### src/rtl/upward_counter_pkg.sv
// Shared constants and the next-state helper for the modulo up-counter and
// the time-of-day chains built from it.
package upward_counter_pkg;

    localparam int unsigned DEFAULT_WIDTH = 6;

    // Terminal values for a seconds/minutes/hours chain.
    localparam int unsigned SEC_LIMIT  = 59;
    localparam int unsigned MIN_LIMIT  = 59;
    localparam int unsigned HOUR_LIMIT = 23;

    typedef enum logic [1:0] {
        CNT_HOLD = 2'd0,
        CNT_WRAP = 2'd1,
        CNT_INC  = 2'd2
    } cnt_op_e;

    // Non-reset action for one edge. The wrap test is >=, so a limit lowered
    // below the current count still brings the counter back to 0.
    function automatic cnt_op_e cnt_op(input logic en, input logic at_limit);
        if (!en)
            return CNT_HOLD;
        else if (at_limit)
            return CNT_WRAP;
        else
            return CNT_INC;
    endfunction

endpackage

### src/rtl/upward_counter.sv
// Synchronous modulo up-counter: counts 0..limit on enabled edges, then wraps.
// tc is a combinational carry meant to enable the next stage of a chain.
module upward_counter
    import upward_counter_pkg::*;
#(
    parameter int WIDTH = DEFAULT_WIDTH
) (
    input  logic             clk,
    input  logic             reset,
    input  logic             en,
    input  logic [WIDTH-1:0] limit,
    output logic [WIDTH-1:0] count,
    output logic             tc
);

    // Declaration init keeps an un-reset counter at 0 rather than X.
    logic [WIDTH-1:0] count_q = '0;
    logic [WIDTH-1:0] count_d;
    logic             at_limit;
    cnt_op_e          op;

    assign at_limit = (count_q >= limit);
    assign op       = cnt_op(en, at_limit);

    always_comb begin
        count_d = count_q;
        unique case (op)
            CNT_HOLD: count_d = count_q;
            CNT_WRAP: count_d = '0;
            CNT_INC:  count_d = count_q + WIDTH'(1);
            default:  count_d = count_q;
        endcase
    end

    always_ff @(posedge clk) begin
        if (reset)
            count_q <= '0;
        else
            count_q <= count_d;
    end

    assign count = count_q;
    assign tc    = en & at_limit;

`ifndef SYNTHESIS
    logic             chk_vld_q  = 1'b0;
    logic [WIDTH-1:0] lim_prev_q = '0;

    always_ff @(posedge clk) begin
        chk_vld_q  <= reset | en;
        lim_prev_q <= limit;
    end

    // Once the counter has been reset or stepped against a limit that has not
    // moved since, it must sit at or below that limit.
    always @(negedge clk) begin
        if (chk_vld_q && (limit == lim_prev_q))
            assert (count_q <= limit)
            else $error("upward_counter: count %0d above limit %0d", count_q, limit);
        assert (tc == (en & (count_q >= limit)))
        else $error("upward_counter: tc inconsistent with en/count/limit");
    end
`endif

endmodule

### config.mk
export PLATFORM = ihp-sg13g2
export DESIGN_NAME = upward_counter
export DESIGN_NICKNAME = d
export VERILOG_FILES = /design/src/rtl/upward_counter_pkg.sv /design/src/rtl/upward_counter.sv
export SDC_FILE = /design/constraint.sdc
export NUM_CORES = 1
export LEC_CHECK = 0
export BUFFER_PORTS_ARGS = -buffer_cell sg13g2_buf_2
export CELL_PAD_IN_SITES_DETAIL_PLACEMENT = 0
export CELL_PAD_IN_SITES_GLOBAL_PLACEMENT = 1
export CORE_AREA = 20 20 83 86
export DETAILED_ROUTE_END_ITERATION = 6
export DIE_AREA = 0 0 103 106
export PLACE_DENSITY_LB_ADDON = 0.1
export SETUP_SLACK_MARGIN = 0.2
export SYNTH_ARGS = -nofsm -noshare
export SYNTH_HDL_FRONTEND = slang
export SYNTH_SLANG_ARGS = --single-unit
### constraint.sdc
create_clock -name clk -period 1.2 [get_ports clk]
set_input_delay 0.3 -clock clk [delete_from_list [all_inputs] [get_ports clk]]
set_output_delay 0.3 -clock clk [all_outputs]
set_load 0.1 [all_outputs]
### ihp-sg13g2_excerpts/config.mk
# From ihp-sg13g2/config.mk (excerpt)
# The design's config.mk overrides what is set with ?=.
export DONT_USE_CELLS += \
sg13g2_lgcp_1 \
sg13g2_sighold \
sg13g2_slgcp_1 \
sg13g2_dfrbp_2
export CORE_MARGIN ?= 17.5
export PLACE_DENSITY ?= 0.65
export MIN_ROUTING_LAYER    ?= Metal2
export MAX_ROUTING_LAYER    ?= Metal5
### ihp-sg13g2_excerpts/tech.lef
# From ihp-sg13g2/lef/sg13g2_tech.lef (excerpt)
LAYER Metal1
  TYPE ROUTING ;
  DIRECTION HORIZONTAL ;
  PITCH 0.42 ;
  WIDTH 0.16 ;
END Metal1
LAYER Metal2
  TYPE ROUTING ;
  DIRECTION VERTICAL ;
  PITCH 0.48 ;
  WIDTH 0.20 ;
END Metal2
LAYER Metal3
  TYPE ROUTING ;
  DIRECTION HORIZONTAL ;
  PITCH 0.42 ;
  WIDTH 0.20 ;
END Metal3
LAYER Metal4
  TYPE ROUTING ;
  DIRECTION VERTICAL ;
  PITCH 0.48 ;
  WIDTH 0.20 ;
END Metal4
LAYER Metal5
  TYPE ROUTING ;
  DIRECTION HORIZONTAL ;
  PITCH 0.42 ;
  WIDTH 0.20 ;
END Metal5
# From ihp-sg13g2/lef/sg13g2_stdcell.lef (excerpt)
SITE CoreSite
  CLASS CORE ;
  SIZE 0.48 BY 3.78 ;
END CoreSite
### ihp-sg13g2_excerpts/setRC.tcl
# From ihp-sg13g2/setRC.tcl (excerpt)
# kohm/um and pF/um, for estimates until the routed wires are extracted.
set_layer_rc -layer Metal2 -resistance 2.53519E-03 -capacitance 1.69121E-04
set_layer_rc -layer Metal3 -resistance 1.54329E-03 -capacitance 1.82832E-04
set_layer_rc -layer Metal4 -resistance 6.31424E-04 -capacitance 1.66454E-04
set_layer_rc -layer Metal5 -resistance 6.84051E-04 -capacitance 8.57431E-05
set_wire_rc -signal -resistance 2.07259E-03 -capacitance 1.73072E-04
set_wire_rc -clock -resistance 2.48603E-03 -capacitance 1.44812E-04
### ihp-sg13g2_excerpts/cells.lib
/* An excerpt, not the whole library; the values are those that the flow read. Cells: for some kinds
   of gate, the type with the most instances after synthesis of run 1. Some cells of the worst setup
   path after synthesis of run 1 are included. Some of that path's arcs have their delay table, in
   full. The other tables are samples, cut to their first index points. Other cells, attributes and
   tables are omitted. */
/* ihp-sg13g2/lib/sg13g2_stdcell_typ_1p20V_25C.lib */
library (sg13g2_stdcell_typ_1p20V_25C) {
  delay_model : table_lookup;
  capacitive_load_unit (1,pf);
  leakage_power_unit : "1pW";
  time_unit : "1ns";
  voltage_unit : "1V";
  nom_temperature : 25;
  nom_voltage : 1.2;
  operating_conditions (sg13g2_stdcell_typ_1p20V_25C) {
    process : 1;
    temperature : 25;
    voltage : 1.2;
  }
  power_lut_template (POWER_7x7ds1) {
    variable_1 : input_transition_time;
    variable_2 : total_output_net_capacitance;
  }
  lu_table_template (TIMING_DELAY_7x7ds1) {
    variable_1 : input_net_transition;
    variable_2 : total_output_net_capacitance;
  }
  power_lut_template (passive_POWER_7x1ds1) {
    variable_1 : input_transition_time;
  }
  cell (sg13g2_a21oi_2) {
    area : 14.5152;
    pin (Y) {
      direction : "output";
      function : "!((A1*A2)+B1)";
      timing () {
        related_pin : "A1";
        timing_sense : negative_unate;
        timing_type : combinational;
        cell_rise (TIMING_DELAY_7x7ds1) {
          index_1 ("0.0186, 0.0966, 0.174, 0.3294, 0.6408, 1.263, 2.5074");
          index_2 ("0.001, 0.0468, 0.078, 0.1296, 0.216, 0.36, 0.6");
          values ( \
            "0.0426892, 0.17852, 0.269002, 0.418546, 0.668609, 1.08553, 1.78121", \
            "0.0672979, 0.210893, 0.301835, 0.45173, 0.702437, 1.11971, 1.81559", \
            "0.0802396, 0.238021, 0.330107, 0.480263, 0.7311, 1.14825, 1.84389", \
            "0.0951889, 0.285704, 0.384, 0.537452, 0.789222, 1.20678, 1.90207", \
            "0.110399, 0.361723, 0.476112, 0.64425, 0.905577, 1.32634, 2.02224", \
            "0.124845, 0.46811, 0.612654, 0.813549, 1.10723, 1.55231, 2.25791", \
            "0.1438, 0.608124, 0.804323, 1.06648, 1.4228, 1.93615, 2.69882" \
          );
        }
      }
    }
    pin (A1) {
      direction : "input";
      capacitance : 0.00581304;
    }
    pin (A2) {
      direction : "input";
      capacitance : 0.00608028;
    }
    pin (B1) {
      direction : "input";
      capacitance : 0.00564011;
    }
  }
  cell (sg13g2_dfrbpq_1) {
    area : 48.9888;
    cell_leakage_power : 510.516;
    pin (Q) {
      direction : "output";
      function : "IQ";
      timing () {
        related_pin : "CLK";
        timing_sense : non_unate;
        timing_type : rising_edge;
        cell_rise (TIMING_DELAY_7x7ds1) {
          index_1 ("0.0186, 0.0966, 0.174, 0.3294, 0.6408, 1.263, 2.5074");
          index_2 ("0.001, 0.0234, 0.039, 0.0648, 0.108, 0.18, 0.3");
          values ( \
            "0.156312, 0.221556, 0.264872, 0.336742, 0.456284, 0.655461, 0.98727", \
            "0.193883, 0.259702, 0.303134, 0.374646, 0.494267, 0.693571, 1.02603", \
            "0.219552, 0.28525, 0.328671, 0.400172, 0.519756, 0.718981, 1.05283", \
            "0.258003, 0.323679, 0.367198, 0.438686, 0.558207, 0.75734, 1.0894", \
            "0.313349, 0.378983, 0.422406, 0.494019, 0.613563, 0.812697, 1.14462", \
            "0.389671, 0.455303, 0.498808, 0.570266, 0.689911, 0.889149, 1.22102", \
            "0.492522, 0.55849, 0.601935, 0.673454, 0.793027, 0.992345, 1.32417" \
          );
        }
      }
    }
    pin (CLK) {
      direction : "input";
      capacitance : 0.00276968;
      internal_power () {
        rise_power (passive_POWER_7x1ds1) {
          index_1 ("0.0186, 0.0966, 0.174");
          values ( \
            "0.0110468, 0.0106605, 0.0106869" \
          );
        }
      }
    }
    pin (D) {
      direction : "input";
      capacitance : 0.00141962;
    }
    pin (RESET_B) {
      direction : "input";
      capacitance : 0.00508666;
    }
    ff (IQ,IQN) {
      clear : "RESET_B'";
      clocked_on : "CLK";
      next_state : "D";
    }
  }
  cell (sg13g2_nand3_1) {
    area : 9.072;
    cell_leakage_power : 87.1848;
    pin (Y) {
      direction : "output";
      function : "!(A*B*C)";
    }
    pin (A) {
      direction : "input";
      capacitance : 0.00287977;
    }
    pin (B) {
      direction : "input";
      capacitance : 0.00300949;
    }
    pin (C) {
      direction : "input";
      capacitance : 0.00297917;
    }
  }
  cell (sg13g2_nor3_1) {
    area : 9.072;
    cell_leakage_power : 95.0841;
    pin (Y) {
      direction : "output";
      function : "!(A+B+C)";
      timing () {
        related_pin : "A";
        timing_sense : negative_unate;
        timing_type : combinational;
        cell_rise (TIMING_DELAY_7x7ds1) {
          index_1 ("0.0186, 0.0966, 0.174, 0.3294, 0.6408, 1.263, 2.5074");
          index_2 ("0.001, 0.0234, 0.039, 0.0648, 0.108, 0.18, 0.3");
          values ( \
            "0.0767666, 0.275602, 0.412142, 0.637529, 1.01487, 1.64369, 2.69153", \
            "0.10234, 0.302984, 0.439952, 0.666129, 1.04405, 1.67329, 2.72087", \
            "0.117871, 0.324683, 0.461865, 0.68812, 1.06613, 1.6956, 2.74491", \
            "0.138629, 0.36402, 0.503558, 0.730314, 1.10864, 1.73853, 2.78774", \
            "0.162883, 0.429912, 0.579687, 0.813857, 1.19485, 1.82446, 2.87327", \
            "0.189889, 0.530382, 0.701577, 0.958264, 1.3575, 1.99605, 3.04455", \
            "0.23146, 0.67351, 0.885641, 1.18532, 1.63072, 2.31122, 3.38852" \
          );
        }
      }
    }
    pin (A) {
      direction : "input";
      capacitance : 0.00301098;
    }
    pin (B) {
      direction : "input";
      capacitance : 0.00302226;
    }
    pin (C) {
      direction : "input";
      capacitance : 0.00289876;
    }
  }
  cell (sg13g2_xnor2_1) {
    area : 14.5152;
    cell_leakage_power : 194.767;
    pin (Y) {
      direction : "output";
      function : "!(A^B)";
      internal_power () {
        related_pin : "B";
        rise_power (POWER_7x7ds1) {
          index_1 ("0.0186, 0.0966");
          index_2 ("0.001, 0.0234");
          values ( \
            "0.00795466, 0.0079216", \
            "0.00761747, 0.00777512" \
          );
        }
      }
    }
    pin (A) {
      direction : "input";
      capacitance : 0.00562179;
    }
    pin (B) {
      direction : "input";
      capacitance : 0.00508831;
    }
  }
}
# Word level (Yosys, flattened, before mapping)
# Index checks and enable logic that the tools add are counted.
# W data, S select, Z words.
word_totals:
  in_bits: 9
  register_bits: 6
  wordCells: 10
  output_inout_bits: 7
classes:
  magnitude_cmp: 1
  bitwise: 1
  add_sub_neg: 1
  muxes: 3
  n_eq_ne: 2
  n_reduce_logical: 1
op_table:
  columns: ["op", "count"]
  rows:
  - ["$pmux W6 S2", 1]
  - ["$add A6 B1 Y6 const B", 1]
  - ["$ge A6 B6 Y1", 1]
  - ["$mux W2", 2]
  - ["$eq A2 B1 Y1 const B", 1]
  - ["$eq A2 B2 Y1 const B", 1]
  - ["$reduce_bool A2 Y1", 1]
  - ["$and A1 B1 Y1", 1]

# Depth between registers and ports, before layout
# Gate-level depths: netlist of run 1.
logic_depth:
  ltp_word: 5
  ltp_mapped: 5

# Worst setup path after synthesis of run 1
# No wires, ideal clock.
synth_path:
  path_type: "reg-to-output"
  from: "register count_q[2], in the netlist count[2]"
  to: "output tc"
  arrival_ns: 1.228
  path_buffers: 0
  stages_incl_launch_ff: 5
  t_required_ns: 0.900
  slack_ns: -0.328
  cell_sequence: "dfrbpq_1 -> inv_1 -> nor3_1 -> nor4_2 -> a21oi_2"
synth_between:
  elab_chain_cells: 2
synth_rtl:
  columns: ["element", "line", "rtl"]
  rows:
  - ["from (decl)", "upward_counter.sv:17", "logic [WIDTH-1:0] count_q = '0;"]
  - ["from (signal assigned)", "upward_counter.sv:39", "count_q <= count_d;"]
  - ["$ge A6 B6 Y1", "upward_counter.sv:22", "assign at_limit = (count_q >= limit);"]
  - ["$and A1 B1 Y1", "upward_counter.sv:43", "assign tc = en & at_limit;"]
  - ["to (decl)", "upward_counter.sv:13", "output logic tc"]
# Every way passes these cells.

# Final worst setup path of run 1
layout_path:
  from: "input limit[0]"
  to: "output tc"
layout_between:
  elab_chain_cells: 2
layout_rtl:
  columns: ["element", "line", "rtl"]
  rows:
  - ["from (decl)", "upward_counter.sv:11", "input logic [WIDTH-1:0] limit,"]
  - ["$ge A6 B6 Y1", "upward_counter.sv:22", null]
  - ["$and A1 B1 Y1", "upward_counter.sv:43", null]
# Every way passes these cells.

# Use of the excerpt's cells after synthesis of run 1
synth_cells_by_type:
  columns: ["cell", "count", "area_um2"]
  rows:
  - ["dfrbpq_1", 6, 293.9]
  - ["xnor2_1", 6, 87.1]
  - ["nor3_1", 6, 54.4]
  - ["nand3_1", 3, 27.2]
  - ["a21oi_2", 1, 14.5]
  - ["other types (15)", 21, 208.7]
  - ["all cells", 43, 685.8]

# Worst setup path after synthesis of run 1, arc by arc
# No wires, ideal clock.
synth_launch:
  path_type: "reg-to-output"
  launch_clk_at_ns: 0.0000
synth_path_arcs:
  columns: ["cell", "arc", "edge_in_out", "input_transition_ns", "output_load_pF", "arc_delay_ns", "out_arrival_ns"]
  rows:
  - ["dfrbpq_1", "CLK to Q", "rise to rise", 0.0000, 0.1086, 0.4488, 0.4488]
  - ["inv_1", "A to Y", "rise to fall", 0.4446, 0.0145, 0.1671, 0.6159]
  - ["nor3_1", "A to Y", "fall to rise", 0.1263, 0.0057, 0.1511, 0.7670]
  - ["nor4_2", "D to Y", "rise to fall", 0.1179, 0.0059, 0.0594, 0.8264]
  - ["a21oi_2", "A1 to Y", "fall to rise", 0.0390, 0.1208, 0.4018, 1.2281]
synth_capture:
  arrival_ns: 1.2281
  t_required_ns: 0.9000
  slack_ns: -0.3281

==> flow_metrics.env, run 1 <==
export IMPL_status="complete, no violations"
export IMPL_slowest_stage="a21oi_2"
export IMPL_final_cell_area_um2=1010
export IMPL_fin_skew_ns=0.00612
export IMPL_synth_distinct_cells=20
export IMPL_firstDrtPassIters=2
export IMPL_drt_total_wl_um=1600
export IMPL_place_hpwl_um=1340
export IMPL_gr_total_overflow=0
export IMPL_diodes=0
export IMPL_p_leak_uw=0.177
export IMPL_largest_register_ffs=6
export IMPL_relSlewSlack_pct=91.2
export IMPL_nWellTaps=0
export IMPL_hold_viol_final=0
export IMPL_grt_pass1_vias=403
export IMPL_critPathBufInv=2
export IMPL_grt_pass1_wl_um=2510
export IMPL_maxCapViolCount=0
export IMPL_min_to="count[1]"
export IMPL_rsz0062_at_grt="true"
export IMPL_gp_congestion=0.490
export IMPL_r2r_cells=7
export IMPL_via_count=341
export IMPL_max_stage_delay_ns=0.14
export IMPL_antenna_found_initial=0
export IMPL_setup_ws_ns=0.0210
export IMPL_ff2ff_setup_slack_ns=0.20
export IMPL_power_density_nw_per_um2=455
export IMPL_die_area_um2=10900
export IMPL_die_y_um=106
export IMPL_clock_tree_buffer_depth=2
export IMPL_fillers=274
export IMPL_tightest_slew_ns=0.220
export IMPL_grt_max_degree=7
export IMPL_fp_coreArea_um2=3770
export IMPL_setup_violations=0
export IMPL_place_area_um2=925
export IMPL_wl_per_cell_um=23.2
export IMPL_drt_initial_drc_count=6
export IMPL_crit_chain="buf_2 > nor2b_2 > a21oi_1 > nand3_1 > a21oi_2 > buf_16"
export IMPL_end_kind="output pin"
export IMPL_r2r_end="count[4]"
export IMPL_fin_crit_ns=1.18
export IMPL_antenna_left=0
export IMPL_yosysWarnings=1
export IMPL_ys_ff_latch=6
export IMPL_insertion_delay_ns=0.15
export IMPL_clk_pin_slew_worst_paths_ns=0.05
export IMPL_cts_root_buf="buf_2"
export IMPL_max_freq_mhz=848
export IMPL_cts_num_sinks=6
export IMPL_seqCellArea_um2=305
export IMPL_critPathMaxFanout=2
export IMPL_rows=16
export IMPL_cts_buffers=3
export IMPL_worst_ir_drop_vdd_v=0.00386
export IMPL_vias_per_cell=4.94
export IMPL_postLayoutCoreUtil_pct=26.6
export IMPL_cts_htree_levels=1
export IMPL_cp_depth=6
export IMPL_cts_tree="built"
export IMPL_ioPinCount=16
export IMPL_startpoint_type="input pin"
export IMPL_critPathTopFamily="compound AO/OA/AOI/OAI gates"
export IMPL_dp_slack_ns=0.00282
export IMPL_track_usage_pct=2.30
export IMPL_hp_start="reset"
export IMPL_drv_fanout=0
export IMPL_io_buffers=15
export IMPL_crit_arrival_ns=0.88
export IMPL_drive_above_1_share_pct=53.6
export IMPL_syn_area_um2=686
export IMPL_worstPathRequired_ns=0.90
export IMPL_drv_slew=0
export IMPL_dp_cells=64
export IMPL_rr_startpoint="count[4]"
export IMPL_path_class="in -> out"
export IMPL_drc=0
export IMPL_hold_class="in -> reg"
export IMPL_areaGrowthSynthToFinish_pct=46.6
export IMPL_multiInputGateArea_um2=399
export IMPL_syn_inst=43
export IMPL_min_path_cells=2
export IMPL_syn_area_per_cell_um2=15.9
export IMPL_die_w_um=103
export IMPL_fin_crit_sh_pct=98.2
export IMPL_nets=80
export IMPL_synth_seq_area_share_pct=42.9
export IMPL_initial_utilization_pct=18.2
export IMPL_final_cells=69
==> worst register-to-register path: stages (launching register included) <==
cell	delay, ns
dfrbpq_2	0.20
nand3b_1	0.10
and2_1	0.08
o21ai_1	0.12
a21oi_2	0.08
buf_1	0.11
buf_8	0.09
nor3_1	0.10
==> metal layers <==
layer | wire length [µm] | global-route usage, %
Metal3 | 730 | 3.59
Metal2 | 874 | 5.98
Metal5 | 0 | 0
Metal4 | 0 | 0
==> how the worst max path moves through the flow <==
| stage | slack (ns) | startpoint | endpoint |
|---|---|---|---|
| after CTS | 0.01 | limit[0] | tc |
| final | 0.02 | limit[0] | tc |
| after global routing | -0.04 | count[4] | tc |
| after global placement | -0.007 | limit[3] | count[2] |
| after floorplan | -0.10 | count[4] | tc |
| after detailed placement | 0.003 | limit[3] | count[1] |
==> metrics by stage <==
stage	hold WS (ns)	power, µW	TNS, ns
2_1_floorplan	0.356	333	-0.531
3_3_place_gp	0.342	358	-0.00689
3_5_place_dp	0.338	357	0
4_1_cts	0.318	460	0
5_1_grt	0.333	478	-0.0421
6_report	0.331	458	0
==> kinds of logic (layout without fill, tap and decap cells) <==
| group | after synthesis | count (layout) | share of synthesized area (%) |
|---|---|---|---|
| simple gates | 21 | 21 | 31.2 |
| xor+xnor | 7 | 7 | 14.8 |
| flops | 6 | 6 | 42.9 |
| compound gates | 5 | 5 | 7.41 |
| buf+inv | 3 | 24 | 2.65 |
| other cells | 1 | 6 | 1.06 |
==> final cells by class <==
| type | count | share of cell area (%) |
|---|---|---|
| multi-input combinational | 33 | 39.7 |
| clock buffer | 3 | 2.71 |
| sequential | 6 | 30.3 |
| timing repair buffer | 18 | 20.9 |
| inverter | 3 | 1.99 |
| tie | 6 | 4.33 |
==> synthesized netlist by cell type <==
cell	count	area, µm²
nand3_1	3	27.2
nor3_2	1	16.3
a21oi_2	1	14.5
dfrbpq_1	6	294
xor2_1	1	14.5
a21oi_1	2	18.1
nor2b_1	3	27.2
nand3b_1	1	12.7
nor2b_2	1	12.7
o21ai_1	2	18.1
nor4_2	1	21.8
inv_1	2	10.9
nor3_1	6	54.4
inv_2	1	7.26
xnor2_1	6	87.1
and2_1	1	9.07
nand2_1	2	14.5
nor2_2	1	10.9
nor2_1	1	7.26
tiehi	1	7.26
==> power by group <==
part | total, µW | switching (µW) | internal (µW)
logic | 70.6 | 46.7 | 23.8
registers | 286 | 4.98 | 281
clock network | 101 | 51.7 | 49.2
==> cells in the final DEF (no fill, tap or decap), drive strengths merged <==
cell    Yosys  layout
xor2        1       1
tiehi       1       6
xnor2       6       6
dfrbpq      6       6
nand3b      1       1
a21oi       3       3
and2        1       1
nor3        7       7
nor2b       4       4
buf         0      21
inv         3       3
nor4        1       1
o21ai       2       2
nor2        2       2
nand2       2       2
nand3       3       3
==> timing repair <==
| item | 4_1_cts | 5_1_grt |
|---|---|---|
| gates cloned | 0 | 0 |
| resized for setup | 0 | 6 |
| setup endpoints to repair | 7 | 7 |
| pin swaps | 0 | 3 |
| hold buffers | 0 | 0 |
| hold endpoints to repair | 0 | 0 |
| setup buffers | 0 | 2 |
No activity file was read; power rests on OpenSTA's default activity.
==> run 2, diff against run 1 <==
Clock period 1.2 ns to 1.4 ns, I/O delays scaled along.
==> run 2 against run 1 <==
- hold slack better by 0.023 ns
- sequential cell count unchanged
- critical path depth did not move
- critical path type unchanged
- final cell count shrank 2.9%
- worst setup slack better by 0.089 ns
- largest power group unchanged
- combinational power is 19% lower
- sequential power fell by 14%
- non-clock buffer count is 2 lower
- global-route usage shrank 0.22 points
==> flow_metrics.env, run 2 (same netlist as run 1, synthesis figures left out) <==
export IMPL_drt_initial_drc_count=6
export IMPL_status="complete, no violations"
export IMPL_fillers=270
export IMPL_tightest_slew_ns=0.214
export IMPL_initial_utilization_pct=18.2
export IMPL_dp_slack_ns=0.0863
export IMPL_maxCapViolCount=0
export IMPL_largest_register_ffs=6
export IMPL_firstDrtPassIters=2
export IMPL_cts_resized=0
export IMPL_power_density_nw_per_um2=403
export IMPL_finalSetupTns_ns=0
export IMPL_layout_common_cells="buf_2 (17), xnor2_1 (6), nor3_1 (6), dfrbpq_2 (6), tiehi (6)"
export IMPL_grt_pass1_vias=382
export IMPL_track_usage_pct=2.08
export IMPL_hp_start="count[0]"
export IMPL_end_kind="output pin"
export IMPL_fin_crit_sh_pct=92.1
export IMPL_cts_htree_levels=1
export IMPL_antenna_found_initial=0
export IMPL_multiInputGateArea_um2=370
export IMPL_wl_per_cell_um=21.7
export IMPL_seqCellArea_um2=305
export IMPL_p_leak_uw=0.180
export IMPL_gp_congestion=0.497
export IMPL_hold_viol_final=0
export IMPL_die_area_um2=10900
export IMPL_insertion_delay_ns=0.14
export IMPL_path_class="in -> out"
export IMPL_nets=78
export IMPL_diodes=0
export IMPL_crit_arrival_ns=0.94
export IMPL_postCtsSetupBuffers=0
export IMPL_fin_crit_ns=1.29
export IMPL_setup_violations=0
export IMPL_fp_coreArea_um2=3770
export IMPL_cts_tree="built"
export IMPL_startpoint="limit[0]"
export IMPL_place_hpwl_um=1280
export IMPL_drt_total_wl_um=1450
export IMPL_startpoint_type="input pin"
export IMPL_rsz0062_at_grt="true"
export IMPL_drc=0
export IMPL_drv_fanout=0
export IMPL_worstPathRequired_ns=1.05
export IMPL_die_w_um=103
export IMPL_ctsHoldBuffers=0
export IMPL_layout_commonest_cell="buf_2"
export IMPL_clock_tree_buffer_depth=2
export IMPL_ioPinCount=16
export IMPL_relSlewSlack_pct=91.5
export IMPL_critPathMaxFanout=2
export IMPL_drv_slew=0
export IMPL_cts_num_sinks=6
export IMPL_drive_above_1_share_pct=47.8
export IMPL_via_count=334
export IMPL_clk_pin_slew_worst_paths_ns=0.04
export IMPL_vias_per_cell=4.99
export IMPL_cts_root_buf="buf_2"
export IMPL_hold_class="reg -> reg"
export IMPL_areaGrowthSynthToFinish_pct=37.8
export IMPL_io_buffers=15
export IMPL_max_freq_mhz=775
export IMPL_setup_ws_ns=0.110
export IMPL_grt_pass1_wl_um=2350
export IMPL_fin_skew_ns=0.00167
export IMPL_die_y_um=106
export IMPL_worst_ir_drop_vdd_v=0.00208
export IMPL_rows=16
export IMPL_antenna_left=0
export IMPL_grt_max_degree=7
export IMPL_rr_startpoint="count[4]"
export IMPL_nWellTaps=0
export IMPL_gr_total_overflow=0
export IMPL_cts_buffers=3
## run 2: worst paths after layout
path	endpoint	slack, ns	cells after the start
max	tc	0.11	6
min reg2reg	count[0]	0.35	2
min	count[0]	0.35	2
max reg2reg	count[4]	0.43	6
## run 2: through the flow
step                total power (µW)  cells  area [µm²]  hold WS [ns]  util [%]
floorplan                        285     48         738         0.406         -
global placement                 307     64         918         0.360      24.3
detailed placement               306     64         918         0.345      24.3
CTS                              384     67         945         0.358      25.0
global route                     396     67         945         0.380      25.0
finish                           381     67         945         0.354      25.0
## run 2: power by group
part | internal (µW) | switching [µW]
combinational | 19.1 | 38.2
clock | 42.0 | 36.2
sequential | 241 | 4.18
total | 302 | 78.6
## run 2: area by class of cell
cell class,instances,share of cell area (%)
multi-input combinational,33,39.2
sequential,6,32.2
timing repair buffer,16,19.0
clock buffer,3,2.88
tie,6,4.61
inverter,3,2.11
## run 2: critical path, stage by stage
cell and delay [ns]:
buf_2 0.06, nor2b_2 0.08, a21oi_1 0.08, nand3_1 0.11, a21oi_2 0.14, buf_16 0.12
## run 2: layer usage
layer | up-vias | GRT usage, % | wire length [µm]
Metal5 | - | 0 | 0
Metal4 | 0 | 0 | 0
Metal3 | 0 | 3.03 | 694
Metal2 | 139 | 5.70 | 757
Metal1 | 195 | - | -
==> run 3, diff against run 2 <==
Settings changed: CORE_AREA 20 20 83 86 to 24 24 87 90, DIE_AREA 0 0 103 106 to 0 0 111 114.
==> run 3 against run 2 <==
- hold slack better by 0.0018 ns
- critical path type unchanged
- critical endpoint unchanged
- core utilization down 0.19 points
- largest power group unchanged
- first-iteration DRC count up 67%
==> flow_metrics.env, run 3 (same netlist as run 1, synthesis figures left out) <==
export IMPL_p_sw_share_pct=21.1
export IMPL_path_class="in -> out"
export IMPL_nets=78
export IMPL_status="complete, no violations"
export IMPL_insertion_delay_ns=0.14
export IMPL_grt_pass1_vias=355
export IMPL_hp_start="count[0]"
export IMPL_crit_chain="buf_2 > nor2b_2 > o21ai_1 > nand3_1 > a21oi_2 > buf_16"
export IMPL_postLayoutCoreUtil_pct=24.9
export IMPL_worstPathRequired_ns=1.05
export IMPL_fin_crit_sh_pct=91.8
export IMPL_setup_violations=0
export IMPL_firstDrtPassIters=4
export IMPL_drt_initial_drc_count=10
export IMPL_cts_tree="built"
export IMPL_hold_class="reg -> reg"
export IMPL_fp_coreArea_um2=3800
export IMPL_largest_register_ffs=6
export IMPL_layout_commonest_cell="buf_2"
export IMPL_min_to="count[0]"
export IMPL_via_count=330
export IMPL_drv_fanout=0
export IMPL_grt_max_degree=7
export IMPL_ctsHoldBuffers=0
export IMPL_nWellTaps=0
export IMPL_p_leak_uw=0.179
export IMPL_p_int_uw=302
export IMPL_relSlewSlack_pct=91.4
export IMPL_p_switching_uw=81.0
export IMPL_tightest_slew_ns=0.215
export IMPL_critPathBufInv=2
export IMPL_drive_above_1_share_pct=47.8
export IMPL_clock_tree_buffer_depth=2
export IMPL_layout_common_cells="buf_2 (17), xnor2_1 (6), nor3_1 (6), dfrbpq_2 (6), tiehi (6)"
export IMPL_min_path_cells=2
export IMPL_end_kind="output pin"
export IMPL_max_stage_delay_ns=0.14
export IMPL_finalSetupTns_ns=0
export IMPL_wl_per_cell_um=23.1
export IMPL_startpoint_type="input pin"
export IMPL_drt_total_wl_um=1550
export IMPL_critPathTopFamily="compound AO/OA/AOI/OAI gates"
export IMPL_die_w_um=111
export IMPL_p_seq_share_pct=64.0
export IMPL_vias_per_cell=4.93
export IMPL_cts_root_buf="buf_2"
export IMPL_max_freq_mhz=778
export IMPL_cts_num_sinks=6
export IMPL_ff2ff_setup_slack_ns=0.43
export IMPL_antenna_found_initial=0
export IMPL_cts_htree_levels=1
export IMPL_dp_slack_ns=0.0911
export IMPL_slowest_stage="a21oi_2"
export IMPL_fin_crit_ns=1.29
export IMPL_crit_arrival_ns=0.94
export IMPL_whs_ns=0.356
export IMPL_rr_startpoint="count[4]"
export IMPL_fin_skew_ns=0.00178
export IMPL_die_area_um2=12700
export IMPL_critPathMaxFanout=2
export IMPL_clk_pin_slew_worst_paths_ns=0.04
export IMPL_r2r_cells=6
export IMPL_initial_utilization_pct=18.0
export IMPL_maxCapViolCount=0
export IMPL_grt_pass1_wl_um=2330
export IMPL_setup_ws_ns=0.114
export IMPL_areaGrowthSynthToFinish_pct=37.8
export IMPL_diodes=0
export IMPL_ioPinCount=16
export IMPL_power_density_nw_per_um2=406
export IMPL_io_buffers=15
export IMPL_track_usage_pct=1.83
export IMPL_drc=0
export IMPL_p_comb_share_pct=15.1
export IMPL_hold_viol_final=0
export IMPL_rows=16
export IMPL_gp_congestion=0.505
export IMPL_die_y_um=114
export IMPL_cts_resized=0
export IMPL_clkPwrFrac_pct=20.9
export IMPL_r2r_end="count[3]"
export IMPL_worst_ir_drop_vdd_v=0.00163
export IMPL_cts_buffers=3
export IMPL_antenna_left=0
export IMPL_postCtsSetupBuffers=0
export IMPL_drv_slew=0
export IMPL_rsz0062_at_grt="true"
export IMPL_place_hpwl_um=1360
export IMPL_gr_total_overflow=0
-- run 3: cell counts in the layout (fill, tap and decap cells not counted) --
No cell type changed its count.
-- run 3: worst max-delay path by stage --
stage               startpoint  end  cells past startpoint
floorplan             limit[0]   tc                      4
global placement      limit[0]   tc                      6
detailed placement    limit[0]   tc                      6
CTS                   limit[0]   tc                      6
global route          limit[3]   tc                      6
finish                limit[0]   tc                      6
-- run 3: power groups by stage --
stage | Combinational, µW | Clock, µW | Sequential (µW)
global route | 61.3 | 94.7 | 246
detailed placement | 58.2 | 0 | 248
global placement | 58.8 | 0 | 248
finish | 58.1 | 80.1 | 245
CTS | 58.4 | 83.8 | 245
floorplan | 17.6 | 0 | 268
-- run 3: worst reg2reg max path, stage by stage, from the launching register on --
cell and delay (ns):
dfrbpq_2 0.20, nand3b_1 0.10, and2_1 0.09, o21ai_1 0.10
a21oi_2 0.08, buf_1 0.15, nor3_1 0.12
-- run 3: cell type report --
| class | instances | area, µm² |
|---|---|---|
| timing repair buffer | 16 | 180 |
| multi-input combinational | 33 | 370 |
| tie | 6 | 43.5 |
| inverter | 3 | 20.0 |
| sequential | 6 | 305 |
| clock buffer | 3 | 27.2 |
| fill | 289 | 2860 |
-- run 3: metrics by stage --
stage	std cells	total power [µW]	cell area [µm²]
2_1_floorplan	48	285	738
3_3_place_gp	64	307	918
3_5_place_dp	64	306	918
4_1_cts	67	388	945
5_1_grt	67	402	945
6_report	67	384	945
-- run 3: metal layers --
layer	up-vias	share of wire [%]	wire, µm	GRT usage [%]
Metal3	3	47	720	2.81
Metal4	0	1.4	22	0
Metal1	192	-	-	-
Metal2	135	52	803	4.78
Metal5	-	0	0	0
